[config.mk]
export PLATFORM = asap7
export DESIGN_NAME = uart_host_link
export DESIGN_NICKNAME = d
export VERILOG_FILES = /design/src/rtl/uart_host_link.sv
export SDC_FILE = /design/constraint.sdc
export NUM_CORES = 1
export LEC_CHECK = 0
export CAP_MARGIN = 20
export CORE_ASPECT_RATIO = 0.8
export CORE_MARGIN = 1
export CORE_UTILIZATION = 57
export CORNER = BC
export DETAILED_ROUTE_END_ITERATION = 8
export DONT_BUFFER_PORTS = 1
export GPL_TIMING_DRIVEN = 0
export PLACE_DENSITY = 0.78
export SLEW_MARGIN = 10
export SYNTH_ARGS = -nofsm -noshare
export SYNTH_HDL_FRONTEND = slang
export SYNTH_SLANG_ARGS = --single-unit
[constraint.sdc]
# times in ps, capacitances in fF
create_clock -name clk -period 265 [get_ports clk]
set_input_delay 26.5 -clock clk [delete_from_list [all_inputs] [get_ports clk]]
set_output_delay 26.5 -clock clk [all_outputs]
set_load 5 [all_outputs]
[src/rtl/uart_host_link.sv]
// UART host link: sends one byte under RTS/CTS handshake, then waits for and checks the
// responder's echo, reporting match, framing error or timeout with a one-cycle pulse.
`timescale 1ns / 1ps

module uart_host_link #(
   parameter int unsigned CLKS_PER_BIT   = 434,
   parameter int unsigned TIMEOUT_CYCLES = 1000000
) (
   input  logic       clk,
   input  logic       rst_n,
   input  logic [7:0] req_data,
   input  logic       req_valid,
   output logic       req_ready,
   output logic       rts,
   input  logic       cts,
   output logic       tx,
   input  logic       rx,
   output logic       rsp_valid,
   output logic [7:0] rsp_data,
   output logic       rsp_match,
   output logic       rsp_timeout,
   output logic       rsp_frame_err
);

   localparam logic [15:0] BitLast  = 16'(CLKS_PER_BIT - 1);
   localparam logic [15:0] HalfLast = 16'(CLKS_PER_BIT / 2 - 1);
   localparam logic [23:0] TmoLast  = 24'(TIMEOUT_CYCLES - 1);
   localparam logic [23:0] TmoMax   = '1;

   typedef enum logic [2:0] {
      StIdle,
      StWaitCts,
      StSend,
      StWaitEcho,
      StRecv,
      StDone
   } state_e;

   state_e      state_q, state_d;
   logic        cts_s1_q, cts_s2_q;
   logic        rx_s1_q, rx_s2_q, rx_prev_q;
   logic        live_q;
   logic [7:0]  data_q, data_d;
   logic [15:0] clk_cnt_q, clk_cnt_d;
   logic [3:0]  bit_idx_q, bit_idx_d;
   logic [23:0] tmo_q, tmo_d;
   logic [23:0] tmo_inc;
   logic [7:0]  shift_q, shift_d;
   logic [7:0]  rsp_data_q, rsp_data_d;
   logic        rsp_match_q, rsp_match_d;
   logic        rsp_timeout_q, rsp_timeout_d;
   logic        rsp_frame_err_q, rsp_frame_err_d;
   logic [9:0]  frame;

   // Synchronizers; rx_prev_q provides the falling-edge reference for the start bit.
   always_ff @(posedge clk or negedge rst_n) begin
      if (!rst_n) begin
         cts_s1_q  <= 1'b0;
         cts_s2_q  <= 1'b0;
         rx_s1_q   <= 1'b1;
         rx_s2_q   <= 1'b1;
         rx_prev_q <= 1'b1;
         live_q    <= 1'b0;
      end else begin
         cts_s1_q  <= cts;
         cts_s2_q  <= cts_s1_q;
         rx_s1_q   <= rx;
         rx_s2_q   <= rx_s1_q;
         rx_prev_q <= rx_s2_q;
         live_q    <= 1'b1;
      end
   end

   always_ff @(posedge clk or negedge rst_n) begin
      if (!rst_n) begin
         state_q         <= StIdle;
         data_q          <= 8'h00;
         clk_cnt_q       <= 16'd0;
         bit_idx_q       <= 4'd0;
         tmo_q           <= 24'd0;
         shift_q         <= 8'h00;
         rsp_data_q      <= 8'h00;
         rsp_match_q     <= 1'b0;
         rsp_timeout_q   <= 1'b0;
         rsp_frame_err_q <= 1'b0;
      end else begin
         state_q         <= state_d;
         data_q          <= data_d;
         clk_cnt_q       <= clk_cnt_d;
         bit_idx_q       <= bit_idx_d;
         tmo_q           <= tmo_d;
         shift_q         <= shift_d;
         rsp_data_q      <= rsp_data_d;
         rsp_match_q     <= rsp_match_d;
         rsp_timeout_q   <= rsp_timeout_d;
         rsp_frame_err_q <= rsp_frame_err_d;
      end
   end

   always_comb begin
      state_d         = state_q;
      data_d          = data_q;
      clk_cnt_d       = clk_cnt_q;
      bit_idx_d       = bit_idx_q;
      tmo_d           = tmo_q;
      shift_d         = shift_q;
      rsp_data_d      = rsp_data_q;
      rsp_match_d     = rsp_match_q;
      rsp_timeout_d   = rsp_timeout_q;
      rsp_frame_err_d = rsp_frame_err_q;
      tmo_inc         = (tmo_q == TmoMax) ? tmo_q : tmo_q + 24'd1;

      unique case (state_q)
         StIdle: begin
            if (req_valid && req_ready) begin
               data_d          = req_data;
               tmo_d           = 24'd0;
               clk_cnt_d       = 16'd0;
               bit_idx_d       = 4'd0;
               rsp_data_d      = 8'h00;
               rsp_match_d     = 1'b0;
               rsp_timeout_d   = 1'b0;
               rsp_frame_err_d = 1'b0;
               state_d         = StWaitCts;
            end
         end
         StWaitCts: begin
            if (cts_s2_q) begin
               state_d = StSend;
            end else if (tmo_q >= TmoLast) begin
               rsp_timeout_d = 1'b1;
               state_d       = StDone;
            end else begin
               tmo_d = tmo_inc;
            end
         end
         StSend: begin
            if (clk_cnt_q == BitLast) begin
               clk_cnt_d = 16'd0;
               if (bit_idx_q == 4'd9) begin
                  bit_idx_d = 4'd0;
                  tmo_d     = 24'd0;
                  state_d   = StWaitEcho;
               end else begin
                  bit_idx_d = bit_idx_q + 4'd1;
               end
            end else begin
               clk_cnt_d = clk_cnt_q + 16'd1;
            end
         end
         StWaitEcho: begin
            if (rx_prev_q && !rx_s2_q) begin
               clk_cnt_d = 16'd0;
               bit_idx_d = 4'd0;
               state_d   = StRecv;
            end else if (tmo_q >= TmoLast) begin
               rsp_timeout_d = 1'b1;
               state_d       = StDone;
            end else begin
               tmo_d = tmo_inc;
            end
         end
         StRecv: begin
            // Keep timing the echo so a run of glitches cannot hold off the timeout forever.
            tmo_d = tmo_inc;
            if (bit_idx_q == 4'd0) begin
               if (clk_cnt_q == HalfLast) begin
                  clk_cnt_d = 16'd0;
                  if (rx_s2_q) begin
                     state_d = StWaitEcho;
                  end else begin
                     bit_idx_d = 4'd1;
                  end
               end else begin
                  clk_cnt_d = clk_cnt_q + 16'd1;
               end
            end else if (clk_cnt_q == BitLast) begin
               clk_cnt_d = 16'd0;
               if (bit_idx_q == 4'd9) begin
                  bit_idx_d       = 4'd0;
                  rsp_data_d      = shift_q;
                  rsp_frame_err_d = !rx_s2_q;
                  rsp_match_d     = rx_s2_q && (shift_q == data_q);
                  state_d         = StDone;
               end else begin
                  shift_d   = {rx_s2_q, shift_q[7:1]};
                  bit_idx_d = bit_idx_q + 4'd1;
               end
            end else begin
               clk_cnt_d = clk_cnt_q + 16'd1;
            end
         end
         StDone: begin
            state_d = StIdle;
         end
         default: begin
            state_d = StIdle;
         end
      endcase
   end

   // Decoded from state so reset forces the line idle without waiting for a clock.
   assign frame         = {1'b1, data_q, 1'b0};
   assign tx            = (state_q == StSend) ? frame[bit_idx_q] : 1'b1;
   assign rts           = (state_q == StWaitCts) || (state_q == StSend);
   assign req_ready     = live_q && (state_q == StIdle);
   assign rsp_valid     = (state_q == StDone);
   assign rsp_data      = rsp_data_q;
   assign rsp_match     = rsp_match_q;
   assign rsp_timeout   = rsp_timeout_q;
   assign rsp_frame_err = rsp_frame_err_q;

endmodule

[asap7_excerpts/config.mk]
# Excerpt of asap7/config.mk
# A value set with ?= is a default, which the design's own settings replace.
export DONT_USE_CELLS          = *x1p*_ASAP7* *xp*_ASAP7*
export DONT_USE_CELLS          += SDF* ICG*
export PLACE_DENSITY ?= 0.60
export MIN_ROUTING_LAYER       ?= M2
export MIN_CLK_ROUTING_LAYER   ?= M4
export MAX_ROUTING_LAYER       ?= M7
[asap7_excerpts/tech.lef]
# Excerpt of asap7/lef/asap7_tech_1x_201209.lef
LAYER M1
  TYPE ROUTING ;
  DIRECTION VERTICAL ;
  PITCH 0.036 ;
  WIDTH 0.018 ;
END M1
LAYER M2
  TYPE ROUTING ;
  DIRECTION HORIZONTAL ;
  WIDTH 0.018 ;
  PITCH 0.045 0.036 ;
END M2
LAYER M3
  TYPE ROUTING ;
  DIRECTION VERTICAL ;
  PITCH 0.036 ;
  WIDTH 0.018 ;
END M3
LAYER M4
  TYPE ROUTING ;
  DIRECTION HORIZONTAL ;
  PITCH 0.048 ;
  WIDTH 0.024 ;
END M4
LAYER M5
  TYPE ROUTING ;
  DIRECTION VERTICAL ;
  PITCH 0.048 ;
  WIDTH 0.024 ;
END M5
LAYER M6
  TYPE ROUTING ;
  DIRECTION HORIZONTAL ;
  PITCH 0.064 ;
  WIDTH 0.032 ;
END M6
LAYER M7
  TYPE ROUTING ;
  DIRECTION VERTICAL ;
  PITCH 0.064 ;
  WIDTH 0.032 ;
  TYPE ROUTING ;
  DIRECTION VERTICAL ;
END M7
# Excerpt of asap7/lef/asap7sc7p5t_28_R_1x_220121a.lef
SITE asap7sc7p5t
  CLASS CORE ;
  SIZE 0.054 BY 0.270 ;
END asap7sc7p5t
[asap7_excerpts/setRC.tcl]
# Excerpt of asap7/setRC.tcl
# kohm/um and fF/um, for estimates until the routed wires are extracted.
set_layer_rc -layer M2 -resistance 4.62311E-02 -capacitance 1.84542E-01
set_layer_rc -layer M3 -resistance 3.63251E-02 -capacitance 1.53955E-01
set_layer_rc -layer M4 -resistance 2.03083E-02 -capacitance 1.89434E-01
set_layer_rc -layer M5 -resistance 1.93005E-02 -capacitance 1.71593E-01
set_layer_rc -layer M6 -resistance 1.18619E-02 -capacitance 1.76146E-01
set_layer_rc -layer M7 -resistance 1.25311E-02 -capacitance 1.47030E-01
set_wire_rc -signal -resistance 3.23151E-02 -capacitance 1.73323E-01
set_wire_rc -clock -resistance 5.13971E-02 -capacitance 1.44549E-01
[asap7_excerpts/cells.lib]
/* An excerpt, not the whole library; the values are those that the flow read. It holds, for a
   selection of cell families, the type with the most instances after synthesis of the first run. It
   also covers part of the worst setup path after synthesis of the first run. Delay tables are given
   for some arcs of that path, cut to the rows and columns near its slews and loads. Units and
   nominal conditions, the same in each file, are given once. Everything else is left out. */
/* asap7/lib/NLDM/asap7sc7p5t_AO_RVT_FF_nldm_211120.lib.gz */
library (asap7sc7p5t_AO_RVT_FF_nldm_211120) {
  delay_model : table_lookup;
  capacitive_load_unit (1,ff);
  leakage_power_unit : "1pW";
  time_unit : "1ps";
  voltage_unit : "1V";
  nom_temperature : 0;
  nom_voltage : 0.77;
  operating_conditions (PVT_0P77V_0C) {
    process : 1;
    temperature : 0;
    voltage : 0.77;
  }
  cell (AO21x1_ASAP7_75t_R) {
    area : 0.08748;
    leakage_power () {
      value : 82.0151;
    }
    pin (Y) {
      direction : output;
      function : "(A1 * A2) + (B)";
    }
    pin (A1) {
      direction : input;
      capacitance : 0.620008;
    }
    pin (A2) {
      direction : input;
      capacitance : 0.634173;
    }
    pin (B) {
      direction : input;
      capacitance : 0.634463;
    }
  }
}
/* asap7/lib/NLDM/asap7sc7p5t_INVBUF_RVT_FF_nldm_220122.lib.gz */
library (asap7sc7p5t_INVBUF_RVT_FF_nldm_211120) {
  lu_table_template (delay_template_7x7_x1) {
    variable_1 : input_net_transition;
    variable_2 : total_output_net_capacitance;
  }
  cell (BUFx3_ASAP7_75t_R) {
    area : 0.08748;
    pin (Y) {
      direction : output;
      function : "A";
      timing () {
        related_pin : "A";
        timing_sense : positive_unate;
        timing_type : combinational;
        cell_fall (delay_template_7x7_x1) {
          index_1 ("10, 20");
          index_2 ("2.88, 5.76, 11.52, 23.04");
          values ( \
            "15.4008, 18.1104, 22.91, 31.9999", \
            "18.4813, 21.196, 26.0084, 35.091" \
          );
        }
      }
    }
    pin (A) {
      direction : input;
      capacitance : 0.693513;
    }
  }
  cell (INVx1_ASAP7_75t_R) {
    area : 0.04374;
    leakage_power () {
      value : 32.6162;
    }
    pin (Y) {
      direction : output;
      function : "!A";
    }
    pin (A) {
      direction : input;
      capacitance : 0.683716;
    }
  }
}
/* asap7/lib/NLDM/asap7sc7p5t_OA_RVT_FF_nldm_211120.lib.gz */
library (asap7sc7p5t_OA_RVT_FF_nldm_211120) {
  lu_table_template (delay_template_7x7_x1) {
    variable_1 : input_net_transition;
    variable_2 : total_output_net_capacitance;
  }
  cell (OA211x2_ASAP7_75t_R) {
    area : 0.11664;
    pin (Y) {
      direction : output;
      function : "(A1 * B * C) + (A2 * B * C)";
      timing () {
        related_pin : "A1";
        timing_sense : positive_unate;
        timing_type : combinational;
        cell_rise (delay_template_7x7_x1) {
          index_1 ("20, 40, 80");
          index_2 ("1.44, 2.88, 5.76");
          values ( \
            "23.5121, 26.3686, 31.1376", \
            "28.0014, 30.8976, 35.7234", \
            "33.9644, 36.8678, 41.6748" \
          );
        }
      }
    }
    pin (A1) {
      direction : input;
      capacitance : 0.541166;
    }
    pin (A2) {
      direction : input;
      capacitance : 0.570419;
    }
    pin (B) {
      direction : input;
      capacitance : 0.437017;
    }
    pin (C) {
      direction : input;
      capacitance : 0.447261;
    }
  }
}
/* asap7/lib/NLDM/asap7sc7p5t_SIMPLE_RVT_FF_nldm_211120.lib.gz */
library (asap7sc7p5t_SIMPLE_RVT_FF_nldm_250407) {
  lu_table_template (delay_template_7x7) {
    variable_1 : input_net_transition;
    variable_2 : total_output_net_capacitance;
  }
  cell (NAND3x2_ASAP7_75t_R) {
    area : 0.2916;
    pin (Y) {
      direction : output;
      function : "(!A) + (!B) + (!C)";
      timing () {
        related_pin : "C";
        timing_sense : negative_unate;
        timing_type : combinational;
        cell_rise (delay_template_7x7) {
          index_1 ("10, 20");
          index_2 ("5.76, 11.52");
          values ( \
            "18.8369, 26.7509", \
            "22.2731, 30.2018" \
          );
        }
      }
    }
    pin (A) {
      direction : input;
      capacitance : 2.8911;
    }
    pin (B) {
      direction : input;
      capacitance : 2.82094;
    }
    pin (C) {
      direction : input;
      capacitance : 2.6173;
    }
  }
  cell (OR3x1_ASAP7_75t_R) {
    area : 0.08748;
    pin (Y) {
      direction : output;
      function : "(A) + (B) + (C)";
      timing () {
        related_pin : "B";
        timing_sense : positive_unate;
        timing_type : combinational;
        cell_fall (delay_template_7x7) {
          index_1 ("10, 20, 40");
          index_2 ("0.72, 1.44, 2.88");
          values ( \
            "20.2748, 22.8326, 27.0857", \
            "22.4748, 25.0305, 29.2927", \
            "25.9875, 28.6273, 33.0291" \
          );
        }
      }
    }
    pin (A) {
      direction : input;
      capacitance : 0.653695;
    }
    pin (B) {
      direction : input;
      capacitance : 0.613187;
    }
    pin (C) {
      direction : input;
      capacitance : 0.646268;
    }
  }
  cell (OR4x1_ASAP7_75t_R) {
    area : 0.10206;
    pin (Y) {
      direction : output;
      function : "(A) + (B) + (C) + (D)";
      timing () {
        related_pin : "A";
        timing_sense : positive_unate;
        timing_type : combinational;
        cell_fall (delay_template_7x7) {
          index_1 ("10, 20, 40");
          index_2 ("0.72, 1.44");
          values ( \
            "22.7491, 25.6279", \
            "25.4538, 28.3186", \
            "30.3312, 33.297" \
          );
        }
      }
    }
    pin (A) {
      direction : input;
      capacitance : 0.65693;
    }
    pin (B) {
      direction : input;
      capacitance : 0.613645;
    }
    pin (C) {
      direction : input;
      capacitance : 0.612334;
    }
    pin (D) {
      direction : input;
      capacitance : 0.630443;
    }
  }
  cell (OR5x1_ASAP7_75t_R) {
    area : 0.11664;
    pin (Y) {
      direction : output;
      function : "(A) + (B) + (C) + (D) + (E)";
      timing () {
        related_pin : "B";
        timing_sense : positive_unate;
        timing_type : combinational;
        cell_fall (delay_template_7x7) {
          index_1 ("20, 40");
          index_2 ("0.72, 1.44");
          values ( \
            "30.6456, 33.8186", \
            "34.6986, 37.9151" \
          );
        }
      }
    }
    pin (A) {
      direction : input;
      capacitance : 0.56734;
    }
    pin (B) {
      direction : input;
      capacitance : 0.522478;
    }
    pin (C) {
      direction : input;
      capacitance : 0.520474;
    }
    pin (D) {
      direction : input;
      capacitance : 0.52088;
    }
    pin (E) {
      direction : input;
      capacitance : 0.561649;
    }
  }
}
/* asap7/lib/NLDM/asap7sc7p5t_SEQ_RVT_FF_nldm_220123.lib */
library (asap7sc7p5t_SEQ_RVT_FF_nldm_220123) {
  lu_table_template (delay_template_7x7) {
    variable_1 : input_net_transition;
    variable_2 : total_output_net_capacitance;
  }
  cell (DFFASRHQNx1_ASAP7_75t_R) {
    area : 0.37908;
    leakage_power () {
      value : 190.671;
    }
    pin (QN) {
      direction : output;
      function : "IQN";
      timing () {
        related_pin : "CLK";
        timing_sense : non_unate;
        timing_type : rising_edge;
        cell_fall (delay_template_7x7) {
          index_1 ("5, 10, 20");
          index_2 ("2.88, 5.76");
          values ( \
            "46.7566, 56.3899", \
            "48.2945, 57.9249", \
            "51.0991, 60.73" \
          );
        }
      }
    }
    pin (CLK) {
      direction : input;
      capacitance : 0.503152;
    }
    pin (D) {
      direction : input;
      capacitance : 0.623429;
    }
    pin (RESETN) {
      direction : input;
      capacitance : 0.802909;
    }
    pin (SETN) {
      direction : input;
      capacitance : 1.16446;
    }
    ff (IQN,IQNN) {
      clear : "!SETN";
      clocked_on : "CLK";
      next_state : "!D";
      preset : "!RESETN";
    }
  }
}
; ---- Word-level counts from Yosys, hierarchy flattened
; Cells that the tools add are included.
[totals]
reg_bits = 80
input_bits = 13
[classes]
add_sub_neg = 3
magnitude_cmp = 2
eq_ne = 24
muxes = 55
n_bitwise = 2
reduce_logical = 20
[ops]
columns = op, n
row1 = $mux W24, 7
row2 = $pmux W24 S5, 1
row3 = $mux W16, 5
row4 = $pmux W16 S4, 1
row5 = $mux W3, 11
row6 = $mux W8, 4
row7 = $mux W4, 7
row8 = $add A24 B1 Y24 const B, 1
row9 = $eq A24 B24 Y1 const B, 1
row10 = $ge A24 B20 Y1 const B, 1
row11 = $ne A2 B2 Y1 const B, 9
row12 = $add A16 B1 Y16 const B, 1
row13 = $eq A16 B8 Y1 const B, 1
row14 = $eq A16 B9 Y1 const B, 1
row15 = $pmux W4 S4, 1
row16 = $pmux W8 S2, 1
row17 = $ne A3 B3 Y1 const B, 5
row18 = $pmux W3 S5, 1
row19 = $mux W1, 12
row20 = $reduce_and A5 Y1, 2
row21 = $eq A8 B8 Y1, 1
row22 = $reduce_and A4 Y1, 2
row23 = $reduce_and A7 Y1, 1
row24 = $eq A3 B2 Y1 const B, 2
row25 = other kinds (21), 27

; ---- Logic depth before layout (Yosys ltp)
; Gate-level depths: netlist of the first run.
[logic_depth]
word_depth = 6
mapped_depth = 9
ltp_nobuf = 6

; ---- Worst setup path before layout of the first run
; OpenSTA, ideal clock, no wires.
[synth_path]
path_kind = flip-flop to flip-flop
start = register tmo_q[1]
end = register tmo_q[12]
setup_ps = 14.8
arrival_ps = 260.1
required_ps = 250.2
slack_ps = -9.9
path_stages_with_launch = 10
path_buffers = 3
synth_period_minus_slack_ps = 274.9
path_cell_list = DFFASRHQNx1 OR5x1 BUFx3 OR4x1 BUFx6f OR3x1 OR3x1 BUFx6f NAND3x2 OA211x2
[synth_between]
elab_chain_len = 5
word_cells_on_any_way = 8
[synth_lines]
columns = item, line_no
row1 = "start, declared", 46  ; logic [23:0] tmo_q, tmo_d;
row2 = "start signal, assigned", 91  ; tmo_q <= tmo_d;
row3 = $add A24 B1 Y24 / $eq A24 B24 Y1 (equally long branches), 111  ; tmo_inc = (tmo_q == TmoMax) ? tmo_q : tmo_q + 24'd1;
row4 = $mux W24, 111
row5 = $mux W24, "130, 156"
row6 = $mux W24 (on tied branches), "152, 128"
row7 = $pmux W24 S5 *, 113  ; unique case (state_q)
; Mark *: on every way between the ends. The rest lies on a longest branch, timed or not. The select of a mux whose other input is x is not followed.
; A chain may end at the register's enable or synchronous reset.

; ---- Final worst setup path of the first run
[layout_path]
start = register tmo_q[16]
end = register tmo_q[12]
[layout_between]
elab_chain_len = 5
word_cells_on_any_way = 7
[layout_lines]
columns = item, line_no
row1 = branches (longest 4 deep; another with $ge A24 B20 Y1), --
row2 = $pmux W24 S5 *, 113
; Every way passes the cells marked *. The select of a mux whose other input is x is not followed.

; ---- Cells and area after synthesis of the first run, for the excerpt's cell types
[synth_cell_usage]
columns = cell_type, n, total_area_um2
row1 = DFFASRHQNx1, 80, 30.326
row2 = INVx1, 68, 2.974
row3 = AO21x1, 35, 3.062
row4 = OR3x1, 30, 2.624
row5 = OR4x1, 16, 1.633
row6 = OA211x2, 10, 1.166
row7 = OR5x1, 10, 1.166
row8 = BUFx3, 4, 0.350
row9 = NAND3x2, 2, 0.583
row10 = types not in the excerpt (28), 262, 27.483
row11 = all cells, 517, 71.369

; ---- Slew, load and delay along the worst setup path after synthesis of the first run
; OpenSTA, ideal clock, no wires.
[synth_launch]
path_kind = flip-flop to flip-flop
launch_clock_arrival_ps = 0.0
[synth_arcs]
columns = cell_type, pins, edge_in_out, input_slew_ps, load_fF, arc_delay_ps
row1 = DFFASRHQNx1, CLK->QN, rise->fall, 0.0, 5.14, 52.8
row2 = OR5x1, B->Y, fall->fall, 37.5, 0.69, 34.1
row3 = BUFx3, A->Y, fall->fall, 11.6, 6.42, 19.2
row4 = OR4x1, A->Y, fall->fall, 13.9, 1.33, 26.2
row5 = BUFx6f, A->Y, fall->fall, 13.1, 8.06, 17.0
row6 = OR3x1, B->Y, fall->fall, 10.4, 1.94, 24.4
row7 = OR3x1, C->Y, fall->fall, 14.6, 1.91, 25.4
row8 = BUFx6f, A->Y, fall->fall, 14.6, 7.74, 17.3
row9 = NAND3x2, C->Y, fall->rise, 10.1, 6.34, 19.7
row10 = OA211x2, A1->Y, rise->rise, 29.5, 0.62, 24.0
[synth_capture]
arrival_ps = 260.1
required_ps = 250.2
slack_ps = -9.9

==> qor.txt, run 1 <==
DRT
------------------------------------------------------------------------------------------
Routed vias .................................................................        5,520
Average via count per standard cell .........................................         7.41
Post-DRT Antenna Nets .......................................................            0
Wirelength, routed ..........................................................      1440 µm
Number of search-and-repair iterations in the first detailed-routing pass ...            4
1st-iter DRT viols ..........................................................          170
Wire length per cell ........................................................      1.93 µm
Remaining routing DRC violations ............................................            0

YOSYS
------------------------------------------------------------------------------------------
Synthesized area divided by synthesized cell count ..........................    0.138 µm²
Part of the Yosys area used for sequential elements .........................        42.5%
Synthesized-area fraction occupied by xor and xnor cells ....................        2.70%
Largest cells by area after synthesis ....................................... DFFASRHQNx1_ASAP7_75t_R 42%, AND4x1_ASAP7_75t_R 4.3%, AO21x1_ASAP7_75t_R 4.3%
Portion of synthesized cell area occupied by the leading cell type ..........        42.5%
Yosys Warn Count ............................................................            1
Synth cell types ............................................................           37
Fraction of registers with async set or reset after synthesis ...............         100%
Prevailing post-synth register cell ......................................... DFFASRHQNx1_ASAP7_75t_R
Synthesized netlist cell count ..............................................          517
Share of synthesized cell area in and, or, nand and nor gates ...............        27.0%
Share of the synthesized area in compound gates (AO/OA/AOI/OAI) .............        19.9%
Dominant combinational cell family by area after synthesis .................. simple AND/OR/NAND/NOR gates
Synthesis-stage register bit count ..........................................           80
Adder-cell share of the synthesized area ....................................           0%
Synthesized cell area .......................................................     71.4 µm²
Leading area contributor after synthesis .................................... DFFASRHQNx1_ASAP7_75t_R

PWR
------------------------------------------------------------------------------------------
VDD IR max ..................................................................    0.00669 V
Power density over the cells ................................................ 22,500 mW/mm²
Lkg Pwr .....................................................................      45.6 nW

CRITICAL PATH
------------------------------------------------------------------------------------------
Type of element launching the critical path .................................         flop
Stage delay of the slowest cell on the critical path ........................        40 ps
Critical Path Fanout Max ....................................................            7
Most frequent cell on the critical path ..................................... OR3x1_ASAP7_75t_R
Slack of the worst reg-to-reg path ..........................................         4 ps
Worst Reg2Reg Path Length in Cells ..........................................            9
Worst R2R Start .............................................................    tmo_q[16]
Worst path arrival time .....................................................       296 ps
Crit path capture type ......................................................         flop
Worst reg2reg endpoint ......................................................    tmo_q[12]
Worst setup path class ...................................................... flop to flop
Critical-path cell with the highest stage delay ............................. DFFASRHQNx1_ASAP7_75t_R
Critical-path cell list ..................................................... BUFx3, OR4x1, BUFx3, OR3x1, OR3x1, OR3x1, BUFx6f, NAND3x2, OA211x2
Data required time of the critical path .....................................       300 ps

FINISH
------------------------------------------------------------------------------------------
Most common library cell in the layout ignoring fill and taps ............... TIEHIx1_ASAP7_75t_R
Proportion of layout cells with a drive suffix above 1 ......................        29.3%
Layout filler cell count ....................................................          610
Relative area change from synthesis to final layout .........................        18.4%
Antenna Diode Count .........................................................            0
Net count of the finished layout ............................................          681
Commonest cells after routing, fill and taps aside .......................... 81 x TIEHIx1_ASAP7_75t_R, 80 x DFFASRHQNx1_ASAP7_75t_R, 67 x INVx1_ASAP7_75t_R
Final design instance area without fill .....................................     84.5 µm²

OUTCOME
------------------------------------------------------------------------------------------
Outcome ..................................................................... finished clean

STA
------------------------------------------------------------------------------------------
Max-slew headroom at the worst pin ..........................................        67.8%
Max Slew Vio Count ..........................................................            0
Total count of hold-check failures in the final report ......................            0
Slew @ Worst Pin ............................................................       103 ps
Final sum of negative setup slack ...........................................         0 ps
Minimum period implied by the final worst setup slack .......................       261 ps
Endpoints failing setup .....................................................            0
Setup repair after global routing missed its margin .........................          yes
Highest achievable clock rate ...............................................     3830 MHz
Final cycle utilization of the critical path ................................        98.5%
Clock skew ..................................................................      3.30 ps
Hold Slack ..................................................................      2.96 ps

PLACEMENT
------------------------------------------------------------------------------------------
Final weighted congestion of routability-driven global placement ............        0.564
Post-place instance area ....................................................     77.0 µm²
Count of input and output buffers ...........................................            0
HPWL reported at the end of detailed placement ..............................       978 µm

CLOCK TREE
------------------------------------------------------------------------------------------
Clock tree root buffer cell ................................................. BUFx4_ASAP7_75t_R
CTS tree ....................................................................         done
H-tree levels ...............................................................            3
Clock edge transition at the registers on the reported setup and hold paths .        18 ps
CTS Buf Count ...............................................................            9
Insertion delay to the later sink of the worst-skew pair ....................        48 ps
Number of sinks driven by the clock tree ....................................           80
Bufs on Longest Clock Path ..................................................            2

JOB
------------------------------------------------------------------------------------------
Reported max-cap violation count ............................................            0

FLOORPLANNING
------------------------------------------------------------------------------------------
Placeable core area .........................................................      121 µm²
I/O pin total ...............................................................           28
Horiz. Die Dim ..............................................................      14.5 µm
Die extent in y .............................................................      12.0 µm
Full die area ...............................................................      174 µm²
Number of placement rows ....................................................           36
Initial core utilization ....................................................        58.9%

MIN PATH
------------------------------------------------------------------------------------------
Worst hold path startpoint ..................................................  req_data[1]
Hold Crit Class ............................................................. primary input to flop
Cells on Worst Hold Path ....................................................            3
Endpoint of the worst hold path .............................................    data_q[1]

GLOBAL ROUTE
------------------------------------------------------------------------------------------
Number of global-route vias before repair ...................................        4,889
Global-route wire length before repair ......................................      2330 µm
Congestion Overflow GR ......................................................            0
Global-route total usage across every layer .................................        10.1%
Pin count of the biggest net entering global routing ........................           73

worst max-delay path, delay by kind of cell (launching register included):
kind,cells,cell delay [ps]
simple gates,5,125
buf+inv,3,55
flops,1,40
compound gates,1,26
layout make-up:
cell class | count | area, µm² | share of cell area, %
multi-input cells | 336 | 35.7 | 42.2
flip-flops and latches | 80 | 30.3 | 35.9
repair buffers | 62 | 5.15 | 6.09
tie cells | 81 | 3.54 | 4.19
inverters | 68 | 2.99 | 3.54
plain buffers | 30 | 2.61 | 3.09
well taps | 72 | 2.10 | 2.48
clock buffers | 14 | 1.97 | 2.33
clock inverters | 2 | 0.175 | 0.207
power by group:
group	internal [mW]	leakage, nW	switching (mW)	total (mW)
clock	0.196	1.80	0.160	0.356
combinational	0.480	35.5	0.603	1.08
sequential	0.399	8.35	0.0674	0.467
timing repair:
item                                    CTS  global route
hold endpoints to repair                 90             2
setup buffers                            17            15
hold buffers                             28             2
endpoints found under the setup margin   39            38
pin swaps                                 4             8
cloned                                    0             0
per-stage QoR:
stage / util (%) / worst slack, ps / instances / power, mW
final: 69.7 / 3.97 / 745 / 1.91
after global routing: 69.7 / -2.49 / 745 / 1.97
after CTS: 68.4 / -3.91 / 729 / 1.85
after detailed placement: 63.5 / -22.5 / 669 / 1.44
after global placement: 63.5 / -22.3 / 669 / 1.44
after floorplan: - / -4.59 / 597 / 1.34
cells in the mapped netlist, drive strengths merged, types with 16 or more instances:
cell	n
OR3	30
AO21	35
OR4	16
INV	68
DFFASRHQN	80
BUF	32
AND4	30
OAI21	17
AND3	31
OR2	18
OA21	22
NAND2	32
kinds of logic (layout without fill, tap and decap cells):
kind of cell    count (synthesis)  count (layout)
simple gates                  201             201
compound gates                123             123
buf+inv                       100             176
flops                          80              80
xor+xnor                       12              12
other cells                     1              81
state kept, by name, indices dropped and copies added (netlist names):
signal         count
state_q            3
clk_cnt_q         16
rsp_timeout        1
rx_prev_q          1
rsp_frame_err      1
rx_s2_q            1
cts_s1_q           1
data_q             8
rsp_match          1
bit_idx_q          4
live_q             1
tmo_q             24
shift_q            8
rx_s1_q            1
cts_s2_q           1
rsp_data           8
layer usage:
metal | vias up | track usage, % | wire [µm]
M5 | 0 | 2.14 | 27
M3 | 419 | 20.0 | 716
M7 | - | 0 | 0
M2 | 3017 | 24.8 | 527
M4 | 42 | 2.34 | 169
M1 | 2042 | - | -
M6 | 0 | 0 | 0
how the worst max path moves through the flow:
stage	from	end	slack, ps	cells after the start
after floorplan	tmo_q[1]	tmo_q[12]	-5	9
after global placement	tmo_q[1]	tmo_q[12]	-22	9
after detailed placement	tmo_q[1]	tmo_q[12]	-22	9
after CTS	tmo_q[4]	tmo_q[12]	-4	9
after global routing	tmo_q[17]	tmo_q[12]	-2	8
final	tmo_q[16]	tmo_q[12]	4	9
Power figures use the tool's default switching activity.
==> run 2, diff against run 1 <==
Settings changed: CORE_UTILIZATION 57 to 59, CTS_BUF_LIST from default to BUFx8_ASAP7_75t_R, PLACE_DENSITY 0.78 to 0.8, REMOVE_ABC_BUFFERS from default to 1, SETUP_SLACK_MARGIN from default to 5.0.
==> run 2 against run 1 <==
  * Worst setup slack better by 7.0 ps
  * Count of clock-buffer cells in the layout decreased by 4
  * Sequential share of layout area is 1.3 points higher
  * Critical path depth shrank 2
  * Non-clock buffer count fell by 41
  * Combinational power is 5% lower
  * Core utilization decreased by 1.3 points
  * Largest power group unchanged
==> qor.txt, run 2 (synthesis gave the netlist of run 1 again) <==
PWR
------------------------------------------------------------------------------------------
Lkg Pwr .....................................................................      42.1 nW   -7.7%
Power density over the cells ................................................ 22,700 mW/mm²   +0.80%
VDD IR max ..................................................................    0.00686 V   +2.5%

CRITICAL PATH
------------------------------------------------------------------------------------------
Worst path arrival time .....................................................       282 ps   -14 ps
Worst setup path class ...................................................... flop to flop
Critical-path cell with the highest stage delay ............................. DFFASRHQNx1_ASAP7_75t_R
Critical Path Fanout Max ....................................................           14   +7
Worst reg2reg endpoint ......................................................     tmo_q[8]
Slack of the worst reg-to-reg path ..........................................        11 ps   +7 ps
Critical-path cell list ..................................................... INVx1, OR3x1, AO31x2, AND4x2, NAND3x2, BUFx6f, OAI22x1
Type of element launching the critical path .................................         flop
Data required time of the critical path .....................................       293 ps   -7 ps
Stage delay of the slowest cell on the critical path ........................        55 ps   +14 ps
Worst Reg2Reg Path Length in Cells ..........................................            7   -2
Crit path capture type ......................................................         flop
Worst R2R Start .............................................................   state_q[0]

MIN PATH
------------------------------------------------------------------------------------------
Hold Crit Class ............................................................. primary input to asynchronous set/reset pin

FINISH
------------------------------------------------------------------------------------------
Relative area change from synthesis to final layout .........................        14.3%
Most common library cell in the layout ignoring fill and taps ............... TIEHIx1_ASAP7_75t_R
End-of-flow core utilization ................................................        68.4%   -1.3 points
Layout filler cell count ....................................................          590   -3.3%
Proportion of layout cells with a drive suffix above 1 ......................        25.8%   -3.4 points
Top reg by flops ............................................................        tmo_q
Number of flip-flops in the largest register ................................           24   unchanged
Multi-input gate area in the final layout ...................................     36.0 µm²   +0.98%
FF+latch area ...............................................................     30.3 µm²   unchanged
Antenna Diode Count .........................................................            0   unchanged
Net count of the finished layout ............................................          643   -5.6%
Largest registers ........................................................... tmo_q x24, clk_cnt_q x16
Commonest cells after routing, fill and taps aside .......................... 81 x TIEHIx1_ASAP7_75t_R, 80 x DFFASRHQNx1_ASAP7_75t_R, 68 x INVx1_ASAP7_75t_R

GLOBAL ROUTE
------------------------------------------------------------------------------------------
Congestion Overflow GR ......................................................            0   unchanged
Number of global-route vias before repair ...................................        4,755   -2.7%
Global-route wire length before repair ......................................      2260 µm   -2.9%
Pin count of the biggest net entering global routing ........................           81   +11%
Global-route total usage across every layer .................................        10.1%   +0.067 points

STA
------------------------------------------------------------------------------------------
Clock skew ..................................................................      3.18 ps   -0.117 ps
Max-slew headroom at the worst pin ..........................................        69.2%   +1.4 points
Minimum period implied by the final worst setup slack .......................       254 ps   -6.96 ps
Endpoints failing setup .....................................................            0   unchanged
Max Slew Vio Count ..........................................................            0   unchanged
Setup repair after global routing missed its margin .........................           no
Slew @ Worst Pin ............................................................      98.5 ps   -4.63 ps
Final cycle utilization of the critical path ................................        95.9%   -2.6 points
Final sum of negative setup slack ...........................................         0 ps   unchanged
Total count of hold-check failures in the final report ......................            0   unchanged
Highest achievable clock rate ...............................................     3940 MHz   +2.7%

CLOCK TREE
------------------------------------------------------------------------------------------
CTS Buf Count ...............................................................            9   unchanged
H-tree levels ...............................................................            3   unchanged
Clock edge transition at the registers on the reported setup and hold paths .        14 ps   -4 ps
Bufs on Longest Clock Path ..................................................            2   unchanged
Clock tree root buffer cell ................................................. BUFx8_ASAP7_75t_R
CTS tree ....................................................................         done
Insertion delay to the later sink of the worst-skew pair ....................        42 ps   -6 ps
Number of sinks driven by the clock tree ....................................           80   unchanged

FLOORPLANNING
------------------------------------------------------------------------------------------
Full die area ...............................................................      169 µm²   -2.9%
Initial core utilization ....................................................        59.9%   +1.0 points
Placeable core area .........................................................      119 µm²   -1.7%
Horiz. Die Dim ..............................................................      14.3 µm   -1.5%
Die extent in y .............................................................      11.8 µm   -1.4%
Number of placement rows ....................................................           36   unchanged
I/O pin total ...............................................................           28   unchanged

DRT
------------------------------------------------------------------------------------------
1st-iter DRT viols ..........................................................          169   -0.59%
Wirelength, routed ..........................................................      1390 µm   -3.8%
Number of search-and-repair iterations in the first detailed-routing pass ...            4   unchanged
Wire length per cell ........................................................      1.96 µm   +1.4%
Remaining routing DRC violations ............................................            0   unchanged
Routed vias .................................................................        5,336   -3.3%
Average via count per standard cell .........................................         7.55   +1.9%
Post-DRT Antenna Nets .......................................................            0   unchanged

PLACEMENT
------------------------------------------------------------------------------------------
Count of input and output buffers ...........................................            0   unchanged
HPWL reported at the end of detailed placement ..............................       869 µm   -11%
Final weighted congestion of routability-driven global placement ............        0.555   -1.5%

JOB
------------------------------------------------------------------------------------------
Reported max-cap violation count ............................................            0   unchanged

OUTCOME
------------------------------------------------------------------------------------------
Outcome ..................................................................... finished clean

==> run 2: changes by cell type in the layout (fill, tap and decap cells not counted), moves of 3 or more <==
cell / delta
BUFx2_ASAP7_75t_R: -25
BUFx3_ASAP7_75t_R: -13
BUFx4_ASAP7_75t_R: -9
BUFx8_ASAP7_75t_R: +8
BUFx12_ASAP7_75t_R: -3
OR4x1_ASAP7_75t_R: -3
OR4x2_ASAP7_75t_R: +3
==> run 2: through the flow <==
step / hold WS, ps / worst slack [ps] / std cells / power (mW) / area (µm²)
finish: 3.72 / 10.9 / 707 / 1.85 / 81.5
global route: 3.81 / 6.04 / 707 / 1.91 / 81.5
CTS: 6.20 / 5.78 / 700 / 1.83 / 80.8
detailed placement: 16.6 / -90.6 / 637 / 1.39 / 74.4
global placement: 16.6 / -89.9 / 637 / 1.38 / 74.4
floorplan: 0.708 / -57.5 / 565 / 1.30 / 72.3
==> run 2: worst max path at each step <==
stage                       from            end  slack [ps]  depth (start not counted)
CTS                     tmo_q[8]       tmo_q[9]           6                          7
finish                state_q[0]       tmo_q[8]          11                          7
detailed placement      tmo_q[1]      tmo_q[12]         -91                          6
global placement        tmo_q[1]      tmo_q[12]         -90                          6
global route        clk_cnt_q[4]  clk_cnt_q[15]           6                          6
floorplan               tmo_q[1]      tmo_q[12]         -57                          6
==> run 2: worst max-delay path, delay by kind of cell (launching register included) <==
family | cells | cell delay (ps)
DFF | 1 | 55
buffers and inverters | 2 | 48
AOI/OAI and AO/OA | 2 | 41
and+or+nand+nor | 3 | 88
==> run 2: layer usage <==
metal / share of wire, % / GRT usage (%) / up-vias / wire (µm)
M7: 0 / 0 / - / 0
M2: 36 / 23.8 / 2916 / 497
M6: 0 / 0 / 0 / 0
M5: 2.2 / 2.62 / 0 / 30
M1: - / - / 1972 / -
M4: 11 / 2.42 / 33 / 159
M3: 50 / 20.7 / 415 / 697
==> run 2: cell type report <==
type	instances	area share [%]
Inverter	68	3.67
Timing Repair Buffer	51	5.38
Clock buffer	10	2.15
Sequential cell	80	37.2
Tap cell	72	2.57
Multi-Input combinational cell	339	44.2
Clock inverter	6	0.519
Tie cell	81	4.34
==> run 2: repair_timing <==
action,in CTS,in global routing
pin swaps,5,4
setup endpoints to repair,62,32
hold buffers,24,0
hold endpoints to repair,90,0
gates cloned,2,1
setup buffers,21,6
==> run 2: report_power, final <==
group	total (mW)	internal, mW	switching, mW
Combinational	1.03	0.443	0.582
Clock	0.352	0.181	0.172
Sequential	0.475	0.401	0.0740
==> run 3, diff against run 2 <==
==> constraint.sdc (replaced) <==
# times in ps, capacitances in fF
create_clock -name clk -period 265 [get_ports clk]
set_input_delay 53 -clock clk [delete_from_list [all_inputs] [get_ports clk]]
set_output_delay 53 -clock clk [all_outputs]
set_load 5 [all_outputs]
==> run 3 against run 2 <==
  * Worst setup slack worse by 2.5 ps
  * Clock skew up 0.096 ps
  * Critical endpoint is now tx
  * Clock power about the same
  * Cell count down 2.4%
  * Global-route usage about the same
==> qor.txt, run 3 (synthesis gave the netlist of run 1 again) <==
FLOORPLANNING
------------------------------------------------------------------------------------------
Initial core utilization ....................................................        59.9%   unchanged
Full die area ...............................................................      169 µm²   unchanged
Horiz. Die Dim ..............................................................      14.3 µm   unchanged
Number of placement rows ....................................................           36   unchanged
Placeable core area .........................................................      119 µm²   unchanged
I/O pin total ...............................................................           28   unchanged
Die extent in y .............................................................      11.8 µm   unchanged

CLOCK TREE
------------------------------------------------------------------------------------------
CTS Buf Count ...............................................................            9   unchanged
CTS tree ....................................................................         done
Clock tree root buffer cell ................................................. BUFx8_ASAP7_75t_R
H-tree levels ...............................................................            3   unchanged
Number of sinks driven by the clock tree ....................................           80   unchanged
Insertion delay to the later sink of the worst-skew pair ....................        42 ps   about the same
Clock edge transition at the registers on the reported setup and hold paths .        13 ps   about the same
Bufs on Longest Clock Path ..................................................            2   unchanged

GLOBAL ROUTE
------------------------------------------------------------------------------------------
Global-route wire length before repair ......................................      2260 µm   -0.13%
Fraction of M4 tracks used by global routing ................................        2.74%   +0.32 points
Global routing usage on M2 ..................................................        24.0%   +0.23 points
Congestion Overflow GR ......................................................            0   unchanged
Routing layer with the top usage in global route ............................           M2
Global-route total usage across every layer .................................        10.1%   +0.020 points
Global-route track usage on M3 ..............................................        20.4%   -0.35 points
Pin count of the biggest net entering global routing ........................           78   -3.7%
Number of global-route vias before repair ...................................        4,675   -1.7%

FINISH
------------------------------------------------------------------------------------------
Layout filler cell count ....................................................          607   +2.9%
Proportion of layout cells with a drive suffix above 1 ......................        23.9%   -1.9 points
Final design instance area without fill .....................................     80.4 µm²   -1.4%
Most common library cell in the layout ignoring fill and taps ............... TIEHIx1_ASAP7_75t_R
Largest registers ........................................................... tmo_q x24, clk_cnt_q x16
Relative area change from synthesis to final layout .........................        12.6%
Top reg by flops ............................................................        tmo_q
Commonest cells after routing, fill and taps aside .......................... 81 x TIEHIx1_ASAP7_75t_R, 80 x DFFASRHQNx1_ASAP7_75t_R, 68 x INVx1_ASAP7_75t_R
Net count of the finished layout ............................................          626   -2.6%
Antenna Diode Count .........................................................            0   unchanged
Number of flip-flops in the largest register ................................           24   unchanged
End-of-flow core utilization ................................................        67.4%   -0.99 points

JOB
------------------------------------------------------------------------------------------
Reported max-cap violation count ............................................            0   unchanged

PWR
------------------------------------------------------------------------------------------
Power share of the combinational group ......................................        55.4%   about the same
Cell internal power dissipation .............................................      1.02 mW   -0.78%
VDD IR max ..................................................................    0.00660 V   -3.7%
Net load switching power ....................................................       823 µW   -0.65%
Power density over the cells ................................................ 22,900 mW/mm²   +0.74%
Fraction of power spent switching nets ......................................        44.7%   about the same
Clock network power share ...................................................        19.1%   about the same
Lkg Pwr .....................................................................      41.6 nW   -1.2%
Proportion of power drawn by flip-flops and latches .........................        25.5%   about the same

STA
------------------------------------------------------------------------------------------
Slew @ Worst Pin ............................................................       103 ps   +4.36 ps
Max-slew headroom at the worst pin ..........................................        67.9%   -1.4 points
Max Slew Vio Count ..........................................................            0   unchanged
Total count of hold-check failures in the final report ......................            0   unchanged
Highest achievable clock rate ...............................................     3900 MHz   -0.99%
Hold Slack ..................................................................      9.19 ps   +5.47 ps
Final cycle utilization of the critical path ................................        96.8%   +0.96 points
Clock skew ..................................................................      3.28 ps   +0.0964 ps
Endpoints failing setup .....................................................            0   unchanged
Setup repair after global routing missed its margin .........................          yes
Minimum period implied by the final worst setup slack .......................       257 ps   +2.54 ps
Worst Setup Slack, final ....................................................      8.40 ps   -2.54 ps

OUTCOME
------------------------------------------------------------------------------------------
Outcome ..................................................................... finished clean

CRITICAL PATH
------------------------------------------------------------------------------------------
Worst setup path class ...................................................... flop to output port
Cell class contributing the biggest share of worst-path delay ............... simple AND/OR/NAND/NOR gates
Crit path capture type ......................................................  output port
Critical-path cell with the highest stage delay ............................. DFFASRHQNx1_ASAP7_75t_R
Worst path arrival time .....................................................       204 ps   -78 ps
Critical Path Fanout Max ....................................................            3   -11
Slack of the worst reg-to-reg path ..........................................        10 ps   about the same
Data required time of the critical path .....................................       212 ps   -81 ps
Critical-path cell list ..................................................... BUFx3, NAND2x1, OA211x2, OR3x1, AND3x1, OR3x2
Number of buffers and inverters on the critical path ........................            1   -1
Worst R2R Start .............................................................    tmo_q[12]
Worst Reg2Reg Path Length in Cells ..........................................            7   unchanged
Worst reg2reg endpoint ......................................................     tmo_q[9]
Type of element launching the critical path .................................         flop
Stage delay of the slowest cell on the critical path ........................        47 ps   -8 ps

PLACEMENT
------------------------------------------------------------------------------------------
Count of input and output buffers ...........................................            0   unchanged
Post-place instance area ....................................................     74.4 µm²   unchanged
Worst setup slack after placement ...........................................     -90.6 ps   unchanged
Final weighted congestion of routability-driven global placement ............        0.555   unchanged
HPWL reported at the end of detailed placement ..............................       869 µm   unchanged

DRT
------------------------------------------------------------------------------------------
Post-DRT Antenna Nets .......................................................            0   unchanged
Routed vias .................................................................        5,225   -2.1%
1st-iter DRT viols ..........................................................          211   +25%
Wirelength, routed ..........................................................      1380 µm   -0.14%
Number of search-and-repair iterations in the first detailed-routing pass ...            5   +1
Wire length per cell ........................................................      2.00 µm   +2.3%
Remaining routing DRC violations ............................................            0   unchanged
Average via count per standard cell .........................................         7.57   +0.33%

MIN PATH
------------------------------------------------------------------------------------------
Hold Crit Class ............................................................. primary input to asynchronous set/reset pin

==> run 3: cell types whose count changed in the layout (fill, tap and decap cells not counted), sizes merged <==
| cell | previous run | this run |
|---|---|---|
| BUF | 61 | 44 |
==> run 3: worst max-delay path by stage <==
stage          cells after the start         to    startpoint
2_1_floorplan                      6  tmo_q[12]      tmo_q[1]
3_3_place_gp                       6  tmo_q[12]      tmo_q[1]
6_report                           6         tx  bit_idx_q[0]
4_1_cts                            7   tmo_q[9]      tmo_q[8]
3_5_place_dp                       6  tmo_q[12]      tmo_q[1]
5_1_grt                            5         tx  bit_idx_q[1]
==> run 3: per-stage QoR <==
step                      power, mW  cells  TNS (ps)
after floorplan                1.30    565      -853
final                          1.84    690         0
after CTS                      1.82    683         0
after detailed placement       1.39    637     -2009
after global routing           1.90    690         0
after global placement         1.38    637     -2027
==> run 3: area by class of cell <==
| class | instances | area (µm²) | area share (%) |
|---|---|---|---|
| multi-input cells | 339 | 36.0 | 44.8 |
| flip-flops and latches | 80 | 30.3 | 37.7 |
| inverters | 68 | 2.99 | 3.72 |
| repair buffers | 34 | 3.19 | 3.97 |
| tie cells | 81 | 3.54 | 4.41 |
| clock buffers | 10 | 1.75 | 2.18 |
| clock inverters | 6 | 0.423 | 0.526 |
| well taps | 72 | 2.10 | 2.61 |
==> run 3: metal layers <==
layer | wire length [µm] | part of all wire (%)
M5 | 30 | 2.2
M4 | 167 | 12
M3 | 690 | 50
M6 | 0 | 0
M2 | 495 | 36
M7 | 0 | 0
==> run 3: worst register-to-register path: stages, from the launching register on <==
cell and delay, ps:
DFFASRHQNx1_ASAP7_75t_R 62, OR4x1_ASAP7_75t_R 34, OR4x2_ASAP7_75t_R 32, OR3x1_ASAP7_75t_R 29, OR3x2_ASAP7_75t_R 34, BUFx6f_ASAP7_75t_R 18
AND4x1_ASAP7_75t_R 20, OAI22x1_ASAP7_75t_R 13
==> run 3: power by group through the flow <==
| stage | clock network, mW | logic (mW) | registers [mW] |
|---|---|---|---|
| 3_5_place_dp | 0 | 0.867 | 0.521 |
| 3_3_place_gp | 0 | 0.861 | 0.520 |
| 5_1_grt | 0.366 | 1.06 | 0.474 |
| 2_1_floorplan | 0 | 0.791 | 0.505 |
| 4_1_cts | 0.353 | 0.996 | 0.469 |
| 6_report | 0.351 | 1.02 | 0.469 |
==> run 3: what timing repair did <==
item | 4_1_cts | 5_1_grt
cloned | 2 | 1
pin swaps | 5 | 4
hold buffers | 4 | 0
endpoints found under the setup margin | 63 | 33
hold endpoints to repair | 79 | 0
setup buffers | 24 | 6
